<file path="config.mk">
export PLATFORM = ihp-sg13g2
export DESIGN_NAME = lifo_stack_ctrl
export DESIGN_NICKNAME = d
export VERILOG_FILES = /design/src/rtl/lifo_stack_ctrl.sv
export SDC_FILE = /design/constraint.sdc
export NUM_CORES = 1
export LEC_CHECK = 0
export BUFFER_PORTS_ARGS = -buffer_cell sg13g2_buf_2
export CELL_PAD_IN_SITES_DETAIL_PLACEMENT = 0
export CELL_PAD_IN_SITES_GLOBAL_PLACEMENT = 1
export CORE_MARGIN = 35
export CORE_UTILIZATION = 30
export DETAILED_ROUTE_END_ITERATION = 8
export GPL_TIMING_DRIVEN = 0
export HOLD_SLACK_MARGIN = 0.06
export PLACE_DENSITY = 0.6
export SLEW_MARGIN = 20
export SYNTH_ARGS = -nofsm -noshare
export SYNTH_HDL_FRONTEND = slang
export SYNTH_SLANG_ARGS = --single-unit
export TNS_END_PERCENT = 1
</file>
<file path="constraint.sdc">
create_clock -name clk -period 1.9 [get_ports clk]
set_clock_uncertainty 0.05 [all_clocks]
set_input_delay 0.095 -clock clk [delete_from_list [all_inputs] [get_ports clk]]
set_output_delay 0.095 -clock clk [all_outputs]
set_load 0.005 [all_outputs]
</file>
<file path="src/rtl/lifo_stack_ctrl.sv">
// Parametrised LIFO stack for the 8-queen solver backtracking path.
// Optional LIFO_PEEK_EN adds a random-access peek port for conflict checks.
module lifo_stack_ctrl #(
  parameter  int WIDTH = 6,
  parameter  int DEPTH = 8,
  localparam int CW    = $clog2(DEPTH+1),
  localparam int AW    = $clog2(DEPTH)
) (
  input  logic             clk,
  input  logic             reset,
  input  logic             push,
  input  logic             pop,
  input  logic             clear,
  input  logic [WIDTH-1:0] in_data,
`ifdef LIFO_PEEK_EN
  input  logic [AW-1:0]    peek_idx,
  output logic [WIDTH-1:0] peek_data,
  output logic             peek_valid,
`endif
  output logic [WIDTH-1:0] out_data,
  output logic             out_valid,
  output logic [WIDTH-1:0] top_data,
  output logic [CW-1:0]    count,
  output logic             full,
  output logic             empty,
  output logic             overflow,
  output logic             underflow
);

  logic [WIDTH-1:0] mem [DEPTH];
  logic [AW-1:0]    top_idx, wr_idx;
  logic             do_push, do_pop, do_repl, mem_we;
  logic [AW-1:0]    mem_wa;

  assign full    = (count == CW'(DEPTH));
  assign empty   = (count == '0);
  assign top_idx = AW'(count - CW'(1));
  assign wr_idx  = AW'(count);

  // 11 on an empty stack degrades to a plain push (DEPTH>=2, so never full)
  assign do_push = push && !full && (!pop || empty);
  assign do_pop  = pop && !push && !empty;
  assign do_repl = push && pop && !empty;

  assign mem_we  = !reset && !clear && (do_push || do_repl);
  assign mem_wa  = do_repl ? top_idx : wr_idx;

  assign top_data = empty ? '0 : mem[top_idx];

  always_ff @(posedge clk) begin
    if (mem_we) mem[mem_wa] <= in_data;
  end

  always_ff @(posedge clk) begin
    if (reset || clear) begin
      count     <= '0;
      out_data  <= '0;
      out_valid <= 1'b0;
      overflow  <= 1'b0;
      underflow <= 1'b0;
    end else begin
      out_valid <= do_pop || do_repl;
      if (do_pop || do_repl) out_data <= mem[top_idx];
      if (do_push)           count    <= count + CW'(1);
      else if (do_pop)       count    <= count - CW'(1);
      if (push && !pop && full) overflow  <= 1'b1;
      if (pop && empty)         underflow <= 1'b1;
    end
  end

`ifdef LIFO_PEEK_EN
  assign peek_valid = (CW'(peek_idx) < count);
  assign peek_data  = peek_valid ? mem[peek_idx] : '0;
`endif

endmodule

</file>
==> qor.csv, run 1 <==
metric;value;unit
share of layout cells above drive strength 1;0.184;
end-of-flow core utilization;0.396;
distinct cell type count of the synthesized netlist;31;
final period demand of the worst path;1.74;ns
number of buffer and inverter instances along the worst setup path;5;
relative max-transition margin;0.784;
Post-Layout Inst Area;6840;sq um
count of max-cap constraint violations;0;
failing checks;fanout limit;
DIE HEIGHT;205;um
# nets final;385;
gp weighted congestion;0.500;
Avg WL per Cell;29.5;um
internal power summed over all cells;0.00257;W
DR WL Metal4;97;um
final worst path period share;0.918;
maximum number of buffers from clock root to sink;2;
CORE AREA;17300;sq um
wire length of the first global-routing pass;16.9;mm
antenna violations before repair;0;
classification of the worst-slack hold path;input port to flip-flop;
buffers inserted during post-CTS setup optimization;0;
Via-to-Cell Ratio;5.78;
synthesized area divided by synthesized cell count;22.1;sq um
Routed WL;11.0;mm
highest fanout seen on the critical path;8;
transition time at the pin with the least slew margin;0.542;ns
unrepaired setup endpoints after global routing;false;
length of the first detailed-routing pass in iterations;4;
endpoint required time on the critical path;1.75;ns
net switching fraction of the power;0.157;
standard cell with the maximum stage delay on the critical path;sg13g2_dfrbpq_1;
TritonCTS sink count;61;
cell count after synthesis;246;
clock tree from TritonCTS;done;
pwr dens;447;nW/um^2
Cell Chain, Critical Path;buf_8 > buf_2 > buf_2 > buf_4 > mux2_1 > a221oi_1 > a21o_1 > a21oi_1 > buf_2;
switching power of the nets;0.000481;W
maximum clock frequency;574;MHz
cell count after placement;345;
CTS HTree Levels;4;
total inserted antenna cells;0;
library cell used as clock root buffer;sg13g2_buf_4;
number of failing setup endpoints in the final timing report;0;
all-layer global routing usage;0.0372;
effective utilization at floorplan;0.315;
worst setup path category;flip-flop to output port;
total of flip-flops plus latches after synthesis;61;
total standard cell area after synthesis;5450;sq um
Ys Warns;1;
Metal3 Wirelength;5.55;mm
First DRT Iteration DRCs;84;
clock buffer count from CTS;17;
cell type with the highest occurrence count on the critical path;sg13g2_buf_2;
status;finished with violations;
GRT overflow;0;
area growth from synthesis to final layout;25.5;%
Peak supply drop;3080;uV
Routed Metal2 length;5.40;mm
Post-route DRC;0;
Worst-path clk slew;0.04;ns
vias after detailed routing;2169;
row cnt;34;
type of element capturing the critical path;output port;
signal arrival time at the worst endpoint;1.60;ns
leakage component of the power;690;nW
part of the power in combinational logic;0.060;
final max-slew violation count;0;
sequential-to-total area share from yosys stat;0.548;
post-layout instance count excluding filler cells;375;
clock insertion delay at the later pin of the skew report;0.34;ns
kind of start point of the critical path;flip-flop;
number of global-route vias before repair;2428;
total die area;41900;sq um
top flip-flop cell by instance count after synthesis;sg13g2_dfrbpq_1;
Detail Route Antenna Nets;0;
Sequential Power Share;0.608;
clock power share;0.332;
max incr delay on CP;0.20;ns
tap cell count;0;
endpoints failing hold;0;
largest net degree at the start of global routing;17;
cell family with the largest share of critical-path delay;buffers and inverters;
count of buffers inserted at the top-level ports;31;
Die X;205;um
post-placement cell area;6220;sq um
fill cell total of the finished layout;1066;
HPWL after detailed placement;8.06;mm
number of max-fanout violations in the final report;1;
I/O pin count;32;
-- registers in the layout, summed over array words and instances (netlist names) --
register,count
out_valid,1
out_data,6
overflow,1
count,4
mem,48
underflow,1
-- metrics by stage --
step / hold slack (ns) / power, W / TNS (ns) / setup slack, ns
CTS: 0.0636 / 0.00308 / 0 / 0.0272
detailed placement: 0.232 / 0.00204 / -0.315 / -0.0576
floorplan: 0.162 / 0.00199 / 0 / 0.596
global placement: 0.229 / 0.00204 / 0 / 0.136
global route: 0.0680 / 0.00317 / 0 / 0.00917
finish: 0.0681 / 0.00306 / 0 / 0.156
-- placed cells by master, fill, tap and decap left out, drive strengths merged --
cell type     n
buf          69
a21o          4
dlygate4sd3  10
nor4          2
xor2          2
or2           5
a21oi        10
a22oi         4
nor3          7
dfrbpq       61
nand2         6
a221oi        4
nor2         21
tiehi        61
nand4         1
o21ai         9
mux2         58
or3           1
nor2b         7
mux4          8
inv           8
nand3         6
nand2b        6
and2          3
nand3b        1
and3          1
-- Yosys cell counts (2+ instances only) --
cell type | instances | area, sq um
sg13g2_a221oi_1 | 4 | 58.1
sg13g2_a21oi_1 | 10 | 90.7
sg13g2_buf_2 | 3 | 27.2
sg13g2_nand2_2 | 3 | 32.7
sg13g2_dfrbpq_1 | 61 | 2990
sg13g2_inv_1 | 5 | 27.2
sg13g2_nand2_1 | 3 | 21.8
sg13g2_o21ai_1 | 9 | 81.6
sg13g2_nand3_1 | 6 | 54.4
sg13g2_nor3_1 | 7 | 63.5
sg13g2_nand2b_1 | 6 | 54.4
sg13g2_nor4_1 | 2 | 21.8
sg13g2_buf_1 | 8 | 58.1
sg13g2_mux4_1 | 8 | 305
sg13g2_and2_1 | 3 | 27.2
sg13g2_xor2_1 | 2 | 29.0
sg13g2_or2_1 | 4 | 36.3
sg13g2_nor2_1 | 20 | 145
sg13g2_mux2_1 | 58 | 1050
sg13g2_a21o_1 | 4 | 50.8
sg13g2_nor2b_1 | 7 | 63.5
sg13g2_a22oi_1 | 4 | 43.4
-- worst min-delay path, stage by stage --
cell	delay, ns
sg13g2_buf_2	0.06
sg13g2_or2_1	0.07
sg13g2_buf_1	0.14
sg13g2_nor2_1	0.06
-- layer usage --
layer	global-route usage	vias up	part of all wire
Metal2	0.0843	1012	0.49
Metal4	0.000515	0	0.0088
Metal1	-	1139	-
Metal3	0.0656	18	0.50
Metal5	0	-	0
-- power by group through the flow --
stage                     sequential [W]  combinational (W)  clock [W]
after floorplan                  0.00187           0.000118          0
after global placement           0.00187           0.000163          0
after detailed placement         0.00188           0.000167          0
after CTS                        0.00186           0.000182    0.00104
after global routing             0.00186           0.000205    0.00110
final                            0.00186           0.000183    0.00101
-- path summary, 6_finish.rpt --
path | cells after the start | startpoint | slack [ns] | end
hold / removal | 4 | reset | 0.07 | count[0]
hold reg to reg | 2 | overflow | 0.24 | overflow
setup / recovery | 9 | count[1] | 0.16 | top_data[1]
setup reg to reg | 7 | count[1] | 0.18 | mem[1][3]
-- cell type report --
cell class	instances	area, sq um	area share
flip-flops and latches	61	2990	0.437
multi-input cells	166	2310	0.338
repair buffers	49	535	0.0782
tie cells	61	443	0.0647
clock buffers	17	392	0.0573
plain buffers	13	125	0.0183
inverters	5	29.0	0.00424
clock inverters	3	16.3	0.00239
-- repair_timing --
action,in CTS,in global routing
pin swaps,0,0
hold endpoints to repair,52,0
hold buffers,10,0
endpoints found under the setup margin,12,27
gates cloned,0,0
gates resized for setup,6,9
-- cells by family after synthesis --
kind of cell | synth area share
other | 0.00133
muxes | 0.249
and+or+nand+nor | 0.109
AOI/OAI and AO/OA | 0.0596
DFF | 0.548
buffers and inverters | 0.0276
xor gates and xnor gates | 0.00533
Note: power is estimated with default switching activity, not from simulation.
==> run 2, diff against run 1 <==
GPL_TIMING_DRIVEN = default   (was 0)
==> run 2 against run 1 <==
Compared with the run above:
- the flow still finishes with violations (fanout limit)
- worst hold slack improved by 0.016 ns
- global-route usage fell by 0.092 points
- core utilization fell by 0.57 points
- worst setup slack got worse by 0.015 ns
- first-iteration DRC count fell by 3.6%
- die area did not move
- sequential cell count did not move
- clock power barely moved
- design area fell by 1.4%
- sequential share of layout area rose by 0.61 points
- maximum frequency fell by 0.84%
- highest routed layer unchanged
==> qor.csv, run 2 (synthesis gave the netlist of run 1 again) <==
metric;value;unit;change
number of flip-flops under the largest register name;48;;unchanged
end-of-flow core utilization;0.390;;-0.00567
row cnt;34;;unchanged
failing checks;fanout limit;;
number of failing setup endpoints in the final timing report;0;;unchanged
TritonCTS sink count;61;;unchanged
antenna violations before repair;0;;unchanged
type of element capturing the critical path;output port;;
clock buffer count from CTS;17;;unchanged
final max-slew violation count;0;;unchanged
tap cell count;0;;unchanged
HPWL after detailed placement;8.12;mm;+0.83%
setup TNS after final layout;0;ns;unchanged
# nets final;381;;-1.0%
count of buffers inserted at the top-level ports;31;;unchanged
largest net degree at the start of global routing;17;;unchanged
Most flops, register;mem;;
count of max-cap constraint violations;0;;unchanged
library cell used as clock root buffer;sg13g2_buf_4;;
maximum number of buffers from clock root to sink;2;;unchanged
all-layer global routing usage;0.0363;;-0.000915
vias after detailed routing;2146;;-1.1%
number of max-fanout violations in the final report;1;;unchanged
pre-CTS setup slack;0.309;ns;+0.367 ns
signal arrival time at the worst endpoint;1.61;ns;about the same
final worst path period share;0.925;;+0.00781
area growth from synthesis to final layout;23.7;%;
worst setup path category;flip-flop to output port;;
wire length of the first global-routing pass;16.5;mm;-2.7%
CORE AREA;17300;sq um;unchanged
clock tree from TritonCTS;done;;
number of global-route vias before repair;2357;;-2.9%
highest fanout seen on the critical path;7;;-1
kind of start point of the critical path;flip-flop;;
endpoint required time on the critical path;1.75;ns;about the same
setup slack of the critical path after layout;0.142;ns;-0.0148 ns
relative max-transition margin;0.801;;+0.0174
share of layout cells above drive strength 1;0.151;;-0.0331
Routed WL;10.9;mm;-1.5%
total die area;41900;sq um;unchanged
clock insertion delay at the later pin of the skew report;0.33;ns;about the same
multi-input logic area;2300;sq um;-0.31%
unrepaired setup endpoints after global routing;false;;
effective utilization at floorplan;0.315;;unchanged
Via-to-Cell Ratio;5.78;;about the same
total inserted antenna cells;0;;unchanged
Post-route DRC;0;;unchanged
Die X;205;um;unchanged
CTS HTree Levels;4;;unchanged
classification of the worst-slack hold path;input port to flip-flop;;
Metal3 Wirelength;5.47;mm;-1.5%
maximum clock frequency;569;MHz;-0.84%
Routed Metal2 length;5.39;mm;-0.19%
Avg WL per Cell;29.3;um;-0.49%
length of the first detailed-routing pass in iterations;4;;unchanged
fill cell total of the finished layout;1076;;+0.94%
Detail Route Antenna Nets;0;;unchanged
top flop regs;mem: 48 flops, out_data: 6 flops, count: 4 flops;;
First DRT Iteration DRCs;81;;-3.6%
gp weighted congestion;0.510;;+2.0%
Peak supply drop;3850;uV;+25%
transition time at the pin with the least slew margin;0.499;ns;-0.0436 ns
I/O pin count;32;;unchanged
commonest non-fill, non-tap cells in the layout;sg13g2_dfrbpq_1, sg13g2_tiehi, sg13g2_mux2_1;;
pwr dens;451;nW/um^2;+1.0%
Worst-path clk slew;0.03;ns;about the same
GRT overflow;0;;unchanged
final period demand of the worst path;1.76;ns;+0.0148 ns
leakage component of the power;692;nW;+0.27%
endpoints failing hold;0;;unchanged
status;finished with violations;;
DIE HEIGHT;205;um;unchanged
DR WL Metal4;19;um;-80%
storage element area;2990;sq um;about the same
-- run 2: path summary, 6_finish.rpt --
path	from	endpoint	slack [ns]	depth (start not counted)
worst max-delay path	count[1]	top_data[2]	0.14	6
worst min-delay path	push	count[2]	0.08	5
worst max register to register	count[1]	underflow	0.30	7
worst min register to register	overflow	overflow	0.24	2
-- run 2: final cells by class --
type / count / area share
inverters: 5 / 0.00404
clock inverters: 3 / 0.00242
repair buffers: 58 / 0.0850
multi-input cells: 166 / 0.341
flip-flops and latches: 61 / 0.443
clock buffers: 17 / 0.0581
tie cells: 61 / 0.0657
-- run 2: repair_timing --
| item | in CTS | in global routing |
|---|---|---|
| setup buffers | 0 | 0 |
| setup endpoints to repair | 0 | 3 |
| hold buffers | 10 | 0 |
| hold endpoints to repair | 54 | 0 |
| gates resized for setup | 0 | 2 |
-- run 2: metal layers --
metal / vias up / track usage / share of wire
Metal4: 0 / 0 / 0.0017
Metal5: - / 0 / 0
Metal3: 14 / 0.0660 / 0.50
Metal1: 1128 / - / -
Metal2: 1004 / 0.0802 / 0.50
-- run 2: through the flow --
step,std cells,total power (W),area (sq um),hold WS (ns)
2_1_floorplan,306,0.00199,5880,0.162
3_3_place_gp,341,0.00204,6170,0.235
3_5_place_dp,341,0.00204,6170,0.237
4_1_cts,371,0.00308,6740,0.0661
5_1_grt,371,0.00315,6740,0.0775
6_report,371,0.00304,6740,0.0841
-- run 2: worst max-delay path, stage by stage, from the launching register on --
cell and delay (ns):
sg13g2_dfrbpq_1 0.21, sg13g2_buf_1 0.21, sg13g2_buf_1 0.25, sg13g2_mux4_1 0.29
sg13g2_mux2_1 0.15, sg13g2_nor2b_1 0.09, sg13g2_buf_2 0.09
-- run 2: power breakdown --
part	switching (W)	internal, W
Combinational	0.0000786	0.0000973
Clock	0.000368	0.000638
Sequential	0.0000260	0.00183
==> run 3, diff against run 2 <==
CAP_MARGIN = 20   (was default)
CORE_MARGIN = 20   (was 35)
==> run 3 against run 2 <==
Compared with the run above:
- the run still ends with fanout limit unresolved
- non-clock buffer count shrank 3
- clock power is essentially flat
- core utilization decreased by 0.10 points
- sequential cell count is the same
- sequential power hardly changed
- final cell count shrank 0.81%
- wire length shrank 4.7%
- maximum frequency grew 1.6%
- first-iteration DRC count rose by 19%
- design area down 0.27%
- critical path type unchanged
- largest power group unchanged
- highest routed layer unchanged
==> qor.csv, run 3 (synthesis gave the netlist of run 1 again) <==
metric;value;unit;change
status;finished with violations;;
failing checks;fanout limit;;
transition time at the pin with the least slew margin;0.510;ns;+0.0107 ns
commonest non-fill, non-tap cells in the layout;sg13g2_tiehi, sg13g2_dfrbpq_1, sg13g2_mux2_1;;
final max-slew violation count;0;;unchanged
fill cell total of the finished layout;1077;;+0.093%
maximum clock frequency;578;MHz;+1.6%
Post-Route Hold Slack;0.0871;ns;+0.00303 ns
reg2reg setup slack;0.25;ns;-0.05 ns
Routed WL;10.4;mm;-4.7%
maximum number of buffers from clock root to sink;2;;unchanged
# nets final;378;;-0.79%
Cell Chain, Critical Path;buf_1 > buf_1 > mux2_1 > a221oi_1 > a21o_1 > a21oi_1 > buf_2;;
pre-CTS setup slack;0.222;ns;-0.0870 ns
Via-to-Cell Ratio;5.77;;-0.17%
vias after detailed routing;2125;;-0.98%
final worst path period share;0.911;;-0.0147
cell count after placement;338;;-0.88%
wire length of the first global-routing pass;16.2;mm;-2.0%
standard cell with the maximum stage delay on the critical path;sg13g2_dfrbpq_1;;
type of element capturing the critical path;output port;;
share of layout cells above drive strength 1;0.158;;+0.00667
CTS HTree Levels;4;;unchanged
leakage component of the power;693;nW;+0.21%
Die X;175;um;-15%
commonest non-fill, non-tap cell in the layout;sg13g2_tiehi;;
classification of the worst-slack hold path;input port to flip-flop;;
all-layer global routing usage;0.0486;;+0.0124
I/O pin count;32;;unchanged
HPWL after detailed placement;7.57;mm;-6.8%
Avg WL per Cell;28.2;um;-3.9%
Min-Delay Path Depth;4;;-1
DIE HEIGHT;175;um;-15%
setup TNS after final layout;0;ns;unchanged
GRT overflow;0;;unchanged
count of max-cap constraint violations;0;;unchanged
signal arrival time at the worst endpoint;1.59;ns;-0.02 ns
number of global-route vias before repair;2386;;+1.2%
area growth from synthesis to final layout;23.4;%;
number of failing setup endpoints in the final timing report;0;;unchanged
clock tree from TritonCTS;done;;
First DRT Iteration DRCs;96;;+19%
cell family with the largest share of critical-path delay;buffers and inverters;;
total inserted antenna cells;0;;unchanged
highest fanout seen on the critical path;8;;+1
max incr delay on CP;0.25;ns;-0.04 ns
buffers inserted during post-CTS setup optimization;0;;unchanged
R2R Path End;mem[6][3];;
Hold Path Sink;count[0];;
number of max-fanout violations in the final report;1;;unchanged
effective utilization at floorplan;0.315;;unchanged
Post-route DRC;0;;unchanged
clock buffer count from CTS;17;;unchanged
TritonCTS sink count;61;;unchanged
FF-to-FF path depth;6;;-1
row cnt;34;;unchanged
relative max-transition margin;0.797;;-0.00426
post-layout instance count excluding filler cells;368;;-0.81%
endpoint required time on the critical path;1.75;ns;about the same
Most flops, register;mem;;
largest net degree at the start of global routing;17;;unchanged
start point of the worst hold path;push;;
number of buffer and inverter instances along the worst setup path;3;;unchanged
gp weighted congestion;0.498;;-2.3%
antenna violations before repair;0;;unchanged
count of buffers inserted at the top-level ports;31;;unchanged
clock insertion delay at the later pin of the skew report;0.33;ns;about the same
Detail Route Antenna Nets;0;;unchanged
kind of start point of the critical path;flip-flop;;
cell type with the highest occurrence count on the critical path;sg13g2_buf_1;;
number of flip-flops under the largest register name;48;;unchanged
setup slack of the critical path after layout;0.170;ns;+0.0279 ns
top flop regs;mem: 48 flops, out_data: 6 flops, count: 4 flops;;
Peak supply drop;3070;uV;-20%
FF-to-FF Start;count[1];;
endpoints failing hold;0;;unchanged
pwr dens;452;nW/um^2;+0.14%
worst setup path category;flip-flop to output port;;
unrepaired setup endpoints after global routing;false;;
library cell used as clock root buffer;sg13g2_buf_4;;
tap cell count;0;;unchanged
CORE AREA;17300;sq um;unchanged
Worst-path clk slew;0.03;ns;about the same
total die area;30500;sq um;-27%
length of the first detailed-routing pass in iterations;4;;unchanged
final period demand of the worst path;1.73;ns;-0.0279 ns
## run 3: cell count changes in the layout (fill, tap and decap cells not counted)
cell	before	now
sg13g2_buf_1	14	10
sg13g2_buf_2	34	35
sg13g2_dfrbpq_1	61	60
sg13g2_dfrbpq_2	0	1
## run 3: metrics by stage
stage                     total power (W)  area (sq um)   util
after floorplan                   0.00199          5880      -
after global placement            0.00204          6150  0.356
after detailed placement          0.00204          6150  0.356
after CTS                         0.00306          6720  0.389
after global routing              0.00314          6720  0.389
final                             0.00304          6720  0.389
## run 3: how the worst max path moves through the flow
stage / startpoint / endpoint / slack, ns / cells past startpoint
after floorplan: count[0] / mem[3][3] / 0.60 / 7
after global routing: count[1] / top_data[1] / 0.04 / 7
after global placement: count[1] / mem[3][5] / 0.21 / 6
after CTS: count[1] / top_data[5] / 0.07 / 6
final: count[1] / top_data[3] / 0.17 / 7
after detailed placement: count[1] / mem[6][3] / 0.22 / 6
## run 3: layout make-up
cell class                 instances  area (sq um)  share of cell area
multi-input combinational        166          2300               0.342
inverter                           5          27.2             0.00405
tie                               61           443              0.0658
clock buffer                      17           392              0.0583
sequential                        61          2990               0.445
timing repair buffer              55           553              0.0823
clock inverter                     3          16.3             0.00243
## run 3: power breakdown
part / total [W] / switching (W) / internal [W]
sequential: 0.00186 / 0.0000275 / 0.00183
combinational: 0.000175 / 0.0000783 / 0.0000963
clock: 0.00100 / 0.000364 / 0.000638
total: 0.00304 / 0.000470 / 0.00257
## run 3: worst reg2reg max path, stage delays in order, from the launching register on
cell and delay (ns):
sg13g2_dfrbpq_1 0.23, sg13g2_buf_1 0.16, sg13g2_nor2_1 0.15, sg13g2_a21o_1 0.15
sg13g2_and2_1 0.12, sg13g2_nand3_1 0.43, sg13g2_mux2_1 0.23
## run 3: what timing repair did
| action | 4_1_cts | 5_1_grt |
|---|---|---|
| endpoints found under the hold margin | 54 | 0 |
| hold buffers | 10 | 0 |
| gates resized for setup | 1 | 2 |
| endpoints found under the setup margin | 1 | 2 |
## run 3: per-layer routing
| layer | vias to the layer above | GRT usage | wire length, um |
|---|---|---|---|
| Metal1 | 1119 | - | - |
| Metal2 | 984 | 0.114 | 5320 |
| Metal3 | 22 | 0.0838 | 4970 |
| Metal4 | 0 | 0 | 74 |
| Metal5 | - | 0 | 0 |
